--- src/rtl/line_render_scheduler.sv ---
// Schedules per-line rendering into the two halves of the scan-out line buffer.
// Primes both halves, then refills each half as scan-out releases it, and flags late lines.
module line_render_scheduler #(
  parameter int unsigned LINES     = 240,
  parameter int unsigned BUF1_BASE = 640,
  parameter int unsigned LINE_W    = 9
) (
  input  logic              sys_clk_i,
  input  logic              reset_i,
  input  logic              mode_changed_i,
  input  logic              frame_start_i,
  input  logic              render_start_i,
  input  logic              scanline_start_i,
  input  logic              pixel_scale_i,
  output logic              render_req_o,
  output logic [LINE_W-1:0] render_line_o,
  output logic [10:0]       render_base_o,
  input  logic              render_done_i,
  output logic              frame_active_o,
  output logic              underrun_o,
  output logic [7:0]        underrun_count_o
);

  typedef enum logic [2:0] {StIdle, StPrime, StWait, StRender, StDone} state_e;

  localparam logic [LINE_W-1:0] LinesW = LINE_W'(LINES);
  localparam logic [10:0]       BaseB  = 11'(BUF1_BASE);

  state_e            state_q, state_d;
  logic              scl_q, scl_d;
  logic [LINE_W-1:0] line_idx_q, line_idx_d;
  logic [LINE_W-1:0] cur_q, cur_d;
  logic [9:0]        sl_cnt_q, sl_cnt_d;
  logic              pending_q, pending_d;
  logic              underrun_q, underrun_d;
  logic [7:0]        ucnt_q, ucnt_d;

  logic busy, counting, cnt_inc, slot, done, abort;

  assign busy     = (state_q == StPrime) || (state_q == StRender);
  assign counting = busy || (state_q == StWait);
  assign cnt_inc  = counting && scanline_start_i && (sl_cnt_q != 10'h3ff);
  // sl_cnt_q is the pre-increment value, so this is (new_count - 1) mod H == 0 with new_count > 1.
  assign slot     = cnt_inc && (sl_cnt_q != '0) &&
                    (scl_q ? (sl_cnt_q[1:0] == 2'b00) : !sl_cnt_q[0]);
  assign done     = busy && render_done_i;
  assign abort    = frame_start_i || mode_changed_i;

  always_ff @(posedge sys_clk_i or posedge reset_i) begin
    if (reset_i) begin
      state_q    <= StIdle;
      scl_q      <= 1'b0;
      line_idx_q <= '0;
      cur_q      <= '0;
      sl_cnt_q   <= '0;
      pending_q  <= 1'b0;
      underrun_q <= 1'b0;
      ucnt_q     <= '0;
    end else begin
      state_q    <= state_d;
      scl_q      <= scl_d;
      line_idx_q <= line_idx_d;
      cur_q      <= cur_d;
      sl_cnt_q   <= sl_cnt_d;
      pending_q  <= pending_d;
      underrun_q <= underrun_d;
      ucnt_q     <= ucnt_d;
    end
  end

  always_comb begin
    state_d    = state_q;
    scl_d      = scl_q;
    line_idx_d = line_idx_q;
    cur_d      = cur_q;
    sl_cnt_d   = cnt_inc ? sl_cnt_q + 10'd1 : sl_cnt_q;
    pending_d  = pending_q;
    underrun_d = underrun_q;
    ucnt_d     = ucnt_q;
    if (abort) begin
      state_d   = StIdle;
      sl_cnt_d  = sl_cnt_q;
      pending_d = 1'b0;
      if (frame_start_i) begin
        underrun_d = 1'b0;
        ucnt_d     = '0;
      end
    end else if (state_q == StIdle) begin
      if (render_start_i) begin
        scl_d      = pixel_scale_i;
        sl_cnt_d   = '0;
        line_idx_d = '0;
        cur_d      = '0;
        pending_d  = 1'b0;
        state_d    = StPrime;
      end
    end else begin
      // The done is resolved first; a coincident slot then sees the post-done state.
      if (done) begin
        line_idx_d = cur_q + 1'b1;
        if (cur_q == '0) begin
          if (LINES == 1) state_d = StDone;
          else            cur_d   = line_idx_d;
        end else if (pending_q) begin
          pending_d = 1'b0;
          if (line_idx_d < LinesW) begin
            cur_d   = line_idx_d;
            state_d = StRender;
          end else begin
            state_d = StDone;
          end
        end else begin
          state_d = StWait;
        end
      end
      if (slot) begin
        unique case (state_d)
          StWait: begin
            if (line_idx_d < LinesW) begin
              cur_d   = line_idx_d;
              state_d = StRender;
            end else begin
              state_d = StDone;
            end
          end
          StPrime, StRender: begin
            underrun_d = 1'b1;
            pending_d  = 1'b1;
            if (ucnt_q != 8'hff) ucnt_d = ucnt_q + 8'd1;
          end
          default: ;
        endcase
      end
    end
  end

  always_comb begin
    render_req_o     = busy;
    render_line_o    = cur_q;
    render_base_o    = cur_q[0] ? BaseB : 11'd0;
    frame_active_o   = counting;
    underrun_o       = underrun_q;
    underrun_count_o = ucnt_q;
  end

endmodule

--- config.mk ---
export PLATFORM = asap7
export DESIGN_NAME = line_render_scheduler
export DESIGN_NICKNAME = d
export VERILOG_FILES = /design/src/rtl/line_render_scheduler.sv
export SDC_FILE = /design/constraint.sdc
export NUM_CORES = 1
export LEC_CHECK = 0
export ABC_AREA = 1
export BUFFER_PORTS_ARGS = -buffer_cell BUFx2_ASAP7_75t_R
export CELL_PAD_IN_SITES_DETAIL_PLACEMENT = 0
export CELL_PAD_IN_SITES_GLOBAL_PLACEMENT = 2
export CORE_MARGIN = 1.5
export CORE_UTILIZATION = 35
export CORNER = TC
export CTS_BUF_LIST = BUFx16f_ASAP7_75t_R
export DETAILED_ROUTE_END_ITERATION = 6
export PLACE_DENSITY_LB_ADDON = 0.08
export REMOVE_ABC_BUFFERS = 1
export SLEW_MARGIN = 10
export SYNTH_ARGS = -nofsm -noshare
export SYNTH_HDL_FRONTEND = slang
export SYNTH_SLANG_ARGS = --single-unit
--- constraint.sdc ---
# times in ps, capacitances in fF
create_clock -name sys_clk_i -period 445 [get_ports sys_clk_i]
set_input_delay 66.75 -clock sys_clk_i [delete_from_list [all_inputs] [get_ports sys_clk_i]]
set_output_delay 66.75 -clock sys_clk_i [all_outputs]
set_load 1 [all_outputs]
==> results by group, run 1 <==
Setup path
  • Crit path max-delay cell type: DFFASRHQNx1
  • Crit path capture type: register
  • CP max stage delay: about 73 ps
  • CP required: ~470 ps
  • Setup crit start kind: register
  • CP cell instances: NOR2x2 -> NAND2x2 -> NOR2x2 -> AOI21x1 -> OAI21x1 -> OAI21x1 -> NAND3x1 -> OAI21x1 -> NAND3x1 -> NAND2x1
  • Crit path buf inv count: 0
  • CP arrival: 427 ps
  • Delay-heaviest family, CP: simple AND/OR/NAND/NOR gates
  • Cell mode on critical path: OAI21x1
  • R2r setup slk: 41 ps
  • Worst-path maximum fanout: 10
  • Crit path kind: reg -> reg

Clocking
  • H-tree level count: 2
  • CTS Sinks: 42
  • CTS Buf Count: 5
  • Clock buffer depth: 2
  • PostCTS Resize Cnt: 0
  • CTS root buf: BUFx16f
  • CTS tree: done
  • CTS clk-pin slew, worst paths: between 10 and 15 ps
  • Cts hold-fix bufs: 0
  • Worst skew pair latency: roughly 42 ps
  • Post-CTS Setup Inserts: 0

Power
  • Combinational Power Share: 14.6%
  • Sw Share: 32.6%
  • Switch Pwr: 0.0757 mW
  • P per Cell Area: 4050 mW/mm²
  • Power, Total: 0.232 mW
  • P_leak: 45.8 nW
  • VDD IR max: 0.00208 V
  • Portion of total power attributed to sequential cells: 29.7%
  • Pint: 0.157 mW
  • Clock Power Share: 55.8%

GRT
  • Tot GR Track Use: under 10%
  • Vias in the first global route: 3,317
  • Largest net degree at the start of global routing: 43
  • GR Overflow Total: 0
  • First-pass GRT wire length: roughly 1700 µm

Die
  • Core Area: 138 µm²
  • Die Wd: 14.9 µm
  • Row count: 43
  • # IOs: 39
  • Die Footprint: 223 µm²
  • Die height: 14.9 µm
  • Initial Util: between 30% and 40%

Route
  • Detail-routed via count per cell: 6.27
  • Drt wl/cell: 1.96 µm
  • Via count: 3,478
  • Final ANT Viol Nets: 0
  • DR iter-0 viols: 44
  • Final WL: 1090 µm
  • Remaining DRCs: 0
  • TritonRoute pass-1 iters: 3

Logic synthesis
  • Synth area leaders: DFFASRHQNx1 (32%), OAI21x1 (9.4%), NAND2x1 (8.6%), AOI21x1 (6.8%), NOR2x1 (6.2%)
  • Netlist cell types: 36
  • Synth Cell Area: 49.7 µm²
  • Synth Register Bits: 42
  • Mapped Avg Cell Area: ~0.13 µm²
  • Synth Flop Type: DFFASRHQNx1
  • Dominant cell type by area after synthesis: DFFASRHQNx1
  • Synth top area share: between 30% and 40%
  • Post-synthesis sequential area ratio: 32.0%
  • Synth async-reset ratio: between 90% and 100%
  • Cell count after synthesis: 395
  • YS warnings: 1

Layout
  • Nets: 476
  • Layout area overhead: 15.2%
  • Antenna diodes: 0
  • Design Area, Final: 57.3 µm²
  • Fraction of layout cells with a size suffix above 1: 19.4%
  • Commonest cells after routing, fill and taps aside: INVx1 (60), NAND2x1 (49), DFFASRHQNx1 (42), TIEHIx1 (42), OAI21x1 (40)
  • Most common cell after layout, fill and taps aside: INVx1

STA
  • Worst slew margin: a little under three fifths
  • Fin Hold WS: 37.4 ps
  • Setup violators final: 0
  • Crit path time final: 404 ps
  • Pins over their slew limit: 0
  • Unrepaired setup endpoints after global routing: false
  • Fin crit share: 90.7%
  • Final Skew: about 3.6 ps
  • F_max: 2.48 GHz
  • Setup_tns: 0 ps
  • Worst-Margin Slew: roughly 140 ps
  • Final hold viol count: 0

Placement
  • PortBufs: 29
  • Post-DP Area: 55.5 µm²
  • RePlAce Congestion: between 0.5 and 0.6
  • Placed wire-length estimate: between 800 and 900 µm

Outcome
  • Status: complete, no violations

Run
  • Max Cap Violations: 0

Min path
  • Tightest Hold Check Type: in -> reg
power by group through the flow:
stage	Combinational, mW	Sequential (mW)	Clock (mW)
floorplan	0.0259	0.0702	0
global placement	0.0340	0.0702	0
detailed placement	0.0340	0.0702	0
CTS	0.0341	0.0690	0.132
global route	0.0363	0.0691	0.136
finish	0.0338	0.0689	0.130
flip-flops by register name, indices dropped and copies added (netlist names):
signal            flops
sl_cnt_q             10
line_idx_q            9
render_line_o         9
underrun_count_o      8
state_q               3
pending_q             1
scl_q                 1
underrun_o            1
logic make-up after synthesis:
logic type / count (synthesis) / synth area share [%]
simple gates: 157 / 32.8
buf+inv: 86 / 10.1
other cells: 2 / 0.176
xor+xnor: 8 / 2.58
compound gates: 100 / 22.3
flops: 42 / 32.0
metrics by stage:
stage / setup WS, ps / util (%) / cells
finish: 41.3 / 41.5 / 555
global route: 22.9 / 41.5 / 555
CTS: 40.5 / 41.5 / 555
detailed placement: 34.6 / 40.2 / 547
global placement: 40.4 / 40.2 / 547
floorplan: 8.26 / - / 423
path summary, 6_finish.rpt:
kind / start / to / cells after the start
worst max register to register: render_line_o[0] / underrun_count_o[5] / 10
worst min-delay path: frame_start_i / underrun_o / 2
max in group asynchronous: reset_i / render_line_o[3] / 3
worst max-delay path: render_line_o[0] / underrun_count_o[5] / 10
worst min register to register: underrun_o / underrun_o / 1
min in group asynchronous: reset_i / scl_q / 3
routing by layer:
| metal | share of wire (%) | up-vias | wire, µm | track usage [%] |
|---|---|---|---|---|
| M7 | 0 | - | 0 | 0 |
| M6 | 0 | 0 | 0 | 0 |
| M5 | 2.4 | 0 | 26 | 1.72 |
| M4 | 5.0 | 22 | 54 | 1.57 |
| M3 | 50 | 107 | 539 | 12.3 |
| M2 | 43 | 1996 | 466 | 14.0 |
| M1 | - | 1353 | - | - |
worst register-to-register path: stages, from the launching register on:
cell and delay, ps:
DFFASRHQNx1 73, NOR2x2 42, NAND2x2 37, NOR2x2 24
AOI21x1 23, OAI21x1 27, OAI21x1 31, NAND3x1 16
OAI21x1 70, NAND3x1 23, NAND2x1 19
cell type report:
type                            count  area [µm²]
Fill cell                         733        80.6
Multi-Input combinational cell    265        28.7
Sequential cell                    42        15.9
Inverter                           65        3.11
Timing Repair Buffer               38        3.02
Tap cell                           86        2.51
Tie cell                           51        2.23
Clock buffer                        5        1.60
Clock inverter                      3       0.204
synth_stat cells (6+ instances only):
library cell and number:
OAI21x1 40, AND3x1 20, NAND3x1 16, DFFASRHQNx1 42
BUFx2 15, AND2x2 9, AO21x1 20, OR3x1 6
XOR2x2 7, NAND2x1 49, INVx1 59, NOR2x1 35
AOI21x1 29
(Power assumes the default switching activity.)
==> inputs of run 2 (changes only) <==
--- a/config.mk
+++ b/config.mk
@@ -15,8 +15,9 @@
 export CTS_BUF_LIST = BUFx16f_ASAP7_75t_R
 export DETAILED_ROUTE_END_ITERATION = 6
 export PLACE_DENSITY_LB_ADDON = 0.08
+export RECOVER_POWER = 25
 export REMOVE_ABC_BUFFERS = 1
-export SLEW_MARGIN = 10
+export SLEW_MARGIN = 30
 export SYNTH_ARGS = -nofsm -noshare
 export SYNTH_HDL_FRONTEND = slang
 export SYNTH_SLANG_ARGS = --single-unit
==> constraint.sdc (replaced) <==
# times in ps, capacitances in fF
create_clock -name sys_clk_i -period 445 [get_ports sys_clk_i]
set_input_delay 89 -clock sys_clk_i [delete_from_list [all_inputs] [get_ports sys_clk_i]]
set_output_delay 89 -clock sys_clk_i [all_outputs]
set_load 1 [all_outputs]
==> results by group, run 2 (synthesis gave the netlist of run 1 again) <==
Power
  • P per Cell Area: 3990 mW/mm²
  • VDD IR max: around 0.0018 V
  • P_leak: 45.1 nW

Layout
  • Area of the multi-input gates: 28.7 µm²
  • Biggest register: sl_cnt_q
  • Max FFs per register: 10
  • Commonest cells after routing, fill and taps aside: INVx1 (60), NAND2x1 (49), DFFASRHQNx1 (42), TIEHIx1 (42), OAI21x1 (40)
  • Storage cell area: 15.9 µm²
  • Post-layout util: 41.3%
  • # fillers: ~760
  • Antenna diodes: 0
  • Fraction of layout cells with a size suffix above 1: 19.2%
  • Nets: 475
  • Most common cell after layout, fill and taps aside: INVx1
  • Layout area overhead: 14.6%

Die
  • Row count: 43
  • Die Wd: 14.9 µm
  • Die height: 14.9 µm
  • Core Area: 138 µm²
  • # IOs: 39
  • Die Footprint: around 220 µm²
  • Initial Util: 36.1%

Setup path
  • Reg-to-reg endpoint: underrun_count_o[3]
  • Reg2reg path depth: 10
  • CP required: 470 ps
  • Reg-to-Reg Start: render_line_o[0]
  • R2r setup slk: between 30 and 40 ps
  • CP startpoint: render_line_o[0]
  • Crit path capture type: register
  • Worst-path maximum fanout: 10
  • Crit path kind: reg -> reg
  • CP arrival: between 400 and 500 ps
  • Setup crit start kind: register

Min path
  • Worst Hold Path EP: underrun_o
  • Hold path depth: 1
  • Tightest Hold Check Type: reg -> reg
  • Hold_sp: underrun_o

STA
  • Setup violators final: 0
  • Final Skew: 3.07 ps
  • F_max: approximately 2.4 GHz
  • Pins over their slew limit: 0
  • Unrepaired setup endpoints after global routing: false
  • Worst slew margin: 40.1%
  • Fin crit share: 92.5%
  • Worst-Margin Slew: 192 ps
  • Crit path time final: between 400 and 500 ps
  • Setup_tns: 0 ps
  • Final hold viol count: 0

Route
  • Final WL: between 1000 and 1500 µm
  • DR iter-0 viols: between 70 and 80
  • M4 WL: roughly 50 µm
  • Wire length on M2: 444 µm
  • Routed wl M3: 512 µm
  • Drt wl/cell: 1.87 µm
  • TritonRoute pass-1 iters: 3
  • Final ANT Viol Nets: 0
  • Via count: 3,459
  • Detail-routed via count per cell: 6.24
  • Remaining DRCs: 0

Outcome
  • Status: complete, no violations

Placement
  • RePlAce Congestion: 0.530
  • Placed wire-length estimate: 810 µm
  • PortBufs: 29

GRT
  • GR Overflow Total: 0
  • Largest net degree at the start of global routing: 43
  • First-pass GRT wire length: 1680 µm
  • Vias in the first global route: 3,228
  • Tot GR Track Use: 5.87%

Clocking
  • CTS clk-pin slew, worst paths: 11 ps
  • H-tree level count: 2
  • Cts hold-fix bufs: 0
  • CTS root buf: BUFx16f
  • Clock buffer depth: 2
  • CTS Sinks: 42
  • PostCTS Resize Cnt: 0
  • CTS tree: done
  • CTS Buf Count: 5
  • Post-CTS Setup Inserts: 0
  • Worst skew pair latency: 42 ps

Run
  • Max Cap Violations: 0
[run 2: cell types whose count changed in the layout (fill, tap and decap cells not counted)]
cell    change
BUFx2       +1
INVx4       -1
INVx2       +2
BUFx6f      -2
INVx3       -1
[run 2: metal layers]
layer	vias up	GRT usage [%]	share of wire (%)
M1	1351	-	-
M2	1957	13.4	43
M3	122	11.7	49
M4	29	1.50	4.8
M5	0	1.90	2.6
M6	0	0	0
M7	-	0	0
[run 2: worst max path at each step]
stage	to	slack [ps]	cells past startpoint
CTS	underrun_count_o[2]	32	10
finish	underrun_count_o[3]	34	10
detailed placement	underrun_count_o[2]	26	10
global placement	underrun_count_o[3]	28	10
global route	underrun_count_o[2]	13	10
floorplan	underrun_count_o[0]	8	10
[run 2: per-stage QoR]
step	worst slack (ps)	power (mW)	std cells	hold slack (ps)	instance area, µm²
floorplan	8.26	0.0960	423	55.7	50.0
global placement	28.4	0.104	546	58.5	55.3
detailed placement	25.8	0.104	546	59.1	55.3
CTS	31.8	0.231	554	58.8	57.0
global route	13.3	0.237	554	60.9	57.0
finish	33.6	0.228	554	59.1	57.0
[run 2: report_power, final]
group | internal (mW) | switching (mW)
Clock | 0.0790 | 0.0466
Combinational | 0.0103 | 0.0226
Sequential | 0.0660 | 0.00316
[run 2: area by class of cell]
type	count	area share (%)
inverters	65	5.45
clock buffers	5	2.81
tie cells	51	3.91
repair buffers	37	4.91
multi-input cells	265	50.3
flip-flops and latches	42	27.9
well taps	86	4.40
clock inverters	3	0.281
[run 2: worst max-delay path: stages, from the launching register on]
cell and delay [ps]:
DFFASRHQNx1 75, NOR2x2 44, NAND2x2 36, NOR2x2 24
AOI21x1 22, OAI21x1 27, OAI21x1 31, NAND3x1 16
OAI21x1 67, NAND3x1 26, NAND2x1 20
==> inputs of run 3 (changes only) <==
--- a/config.mk
+++ b/config.mk
@@ -9,7 +9,6 @@
 export BUFFER_PORTS_ARGS = -buffer_cell BUFx2_ASAP7_75t_R
 export CELL_PAD_IN_SITES_DETAIL_PLACEMENT = 0
 export CELL_PAD_IN_SITES_GLOBAL_PLACEMENT = 2
-export CORE_MARGIN = 1.5
 export CORE_UTILIZATION = 35
 export CORNER = TC
 export CTS_BUF_LIST = BUFx16f_ASAP7_75t_R
@@ -17,7 +16,7 @@
 export PLACE_DENSITY_LB_ADDON = 0.08
 export RECOVER_POWER = 25
 export REMOVE_ABC_BUFFERS = 1
-export SLEW_MARGIN = 30
+export SLEW_MARGIN = 40
 export SYNTH_ARGS = -nofsm -noshare
 export SYNTH_HDL_FRONTEND = slang
 export SYNTH_SLANG_ARGS = --single-unit
==> results by group, run 3 (synthesis gave the netlist of run 1 again) <==
Setup path
  • CP max stage delay: 73 ps
  • Worst-path maximum fanout: 10
  • CP required: 468 ps
  • Crit path capture type: register
  • Crit path max-delay cell type: DFFASRHQNx1
  • Delay-heaviest family, CP: simple AND/OR/NAND/NOR gates
  • CP cell instances: NOR2x2 -> NAND2x2 -> NOR2x2 -> AOI21x1 -> OAI21x1 -> OAI21x1 -> NAND3x1 -> OAI21x1 -> NAND3x1 -> NAND2x1
  • CP arrival: 433 ps
  • Crit path buf inv count: 0
  • Crit path kind: reg -> reg
  • Setup crit start kind: register
  • Cell mode on critical path: OAI21x1

GRT
  • Largest net degree at the start of global routing: between 40 and 50
  • Tot GR Track Use: 6.75%
  • Vias in the first global route: 3,238
  • GR Overflow Total: 0
  • First-pass GRT wire length: 1660 µm

Clocking
  • CTS clk-pin slew, worst paths: 10 ps
  • Post-CTS Setup Inserts: 0
  • Clock buffer depth: 2
  • CTS tree: done
  • CTS Sinks: 42
  • Cts hold-fix bufs: 0
  • H-tree level count: 2
  • CTS root buf: BUFx16f
  • PostCTS Resize Cnt: 0
  • CTS Buf Count: 5
  • Worst skew pair latency: 41 ps

STA
  • Worst-Margin Slew: roughly 190 ps
  • Worst slew margin: around 40%
  • Crit path time final: 410 ps
  • F_max: 2.44 GHz
  • Unrepaired setup endpoints after global routing: false
  • Final Skew: 2.53 ps
  • Fin crit share: 92.1%
  • Final hold viol count: 0
  • Setup violators final: 0
  • Setup_tns: 0 ps
  • Pins over their slew limit: 0

Layout
  • Fraction of layout cells with a size suffix above 1: 19.3%
  • Biggest register: sl_cnt_q
  • Nets: approximately 480
  • Layout area overhead: 14.6%
  • # fillers: 762
  • Max FFs per register: 10
  • Area of the multi-input gates: 28.7 µm²
  • Storage cell area: 15.9 µm²
  • Final Non-Filler Cells: 553
  • Most common cell after layout, fill and taps aside: INVx1
  • Commonest cells after routing, fill and taps aside: INVx1 (59), NAND2x1 (49), DFFASRHQNx1 (42), TIEHIx1 (42), OAI21x1 (40)
  • Antenna diodes: 0
  • Post-layout util: 41.3%

Route
  • DR iter-0 viols: 35
  • TritonRoute pass-1 iters: 4
  • Drt wl/cell: 1.85 µm
  • Remaining DRCs: 0
  • Via count: ~3,400
  • Final WL: between 1000 and 1500 µm
  • Final ANT Viol Nets: 0
  • Detail-routed via count per cell: 6.17

Placement
  • PortBufs: 29
  • Placed wire-length estimate: 786 µm
  • Placed Cells: 547
  • RePlAce Congestion: 0.550

Die
  • # IOs: 39
  • Die Footprint: between 150 and 200 µm²
  • Core Area: roughly 140 µm²
  • Die height: 13.9 µm
  • Die Wd: approximately 14 µm
  • Initial Util: about 36%
  • Row count: 43

Power
  • P_leak: ~45 nW
  • P per Cell Area: 3940 mW/mm²
  • VDD IR max: 0.00200 V

Min path
  • Tightest Hold Check Type: reg -> reg

Run
  • Max Cap Violations: 0

Outcome
  • Status: complete, no violations
## run 3: worst register-to-register path: cells and delay by family (launching register included)
kind               cells  stage delay, ps
DFF                    1              73
AOI/OAI and AO/OA      4             150
and+or+nand+nor        6             168
## run 3: layout make-up
cell class,count,area share [%]
inverter,65,5.45
sequential,42,27.9
tie,51,3.91
clock inverter,1,0.102
multi-input combinational,265,50.3
tap,86,4.40
timing repair buffer,38,5.06
clock buffer,5,2.81
## run 3: layer usage
metal / global-route usage [%] / vias to the layer above / wire [µm]
M1: - / 1351 / -
M2: 15.6 / 1953 / 447
M3: 13.5 / 85 / 504
M4: 1.81 / 24 / 45
M5: 1.88 / 0 / 24
M6: 0 / 0 / 0
M7: 0 / - / 0
## run 3: final timing paths
path | startpoint | endpoint | slack, ps | cells past startpoint
min in group asynchronous | reset_i | underrun_o | 110 | 3
setup reg to reg | render_line_o[0] | underrun_count_o[4] | 35 | 10
setup / recovery | render_line_o[0] | underrun_count_o[4] | 35 | 10
max in group asynchronous | reset_i | render_line_o[6] | 296 | 3
hold / removal | underrun_o | underrun_o | 59 | 1
hold reg to reg | underrun_o | underrun_o | 59 | 1
## run 3: through the flow
step | area, µm² | worst slack (ps) | total power, mW | hold slack [ps]
after global routing | 57.0 | 18.6 | 0.233 | 61.1
after global placement | 55.4 | 28.5 | 0.104 | 58.6
after CTS | 57.0 | 35.2 | 0.228 | 60.0
final | 57.0 | 35.0 | 0.225 | 59.3
after floorplan | 50.0 | 8.26 | 0.0960 | 55.7
after detailed placement | 55.4 | 29.5 | 0.104 | 59.2
## run 3: where the power goes
part / switching, mW / internal, mW
Sequential: 0.00314 / 0.0660
Combinational: 0.0226 / 0.0103
Clock: 0.0443 / 0.0781
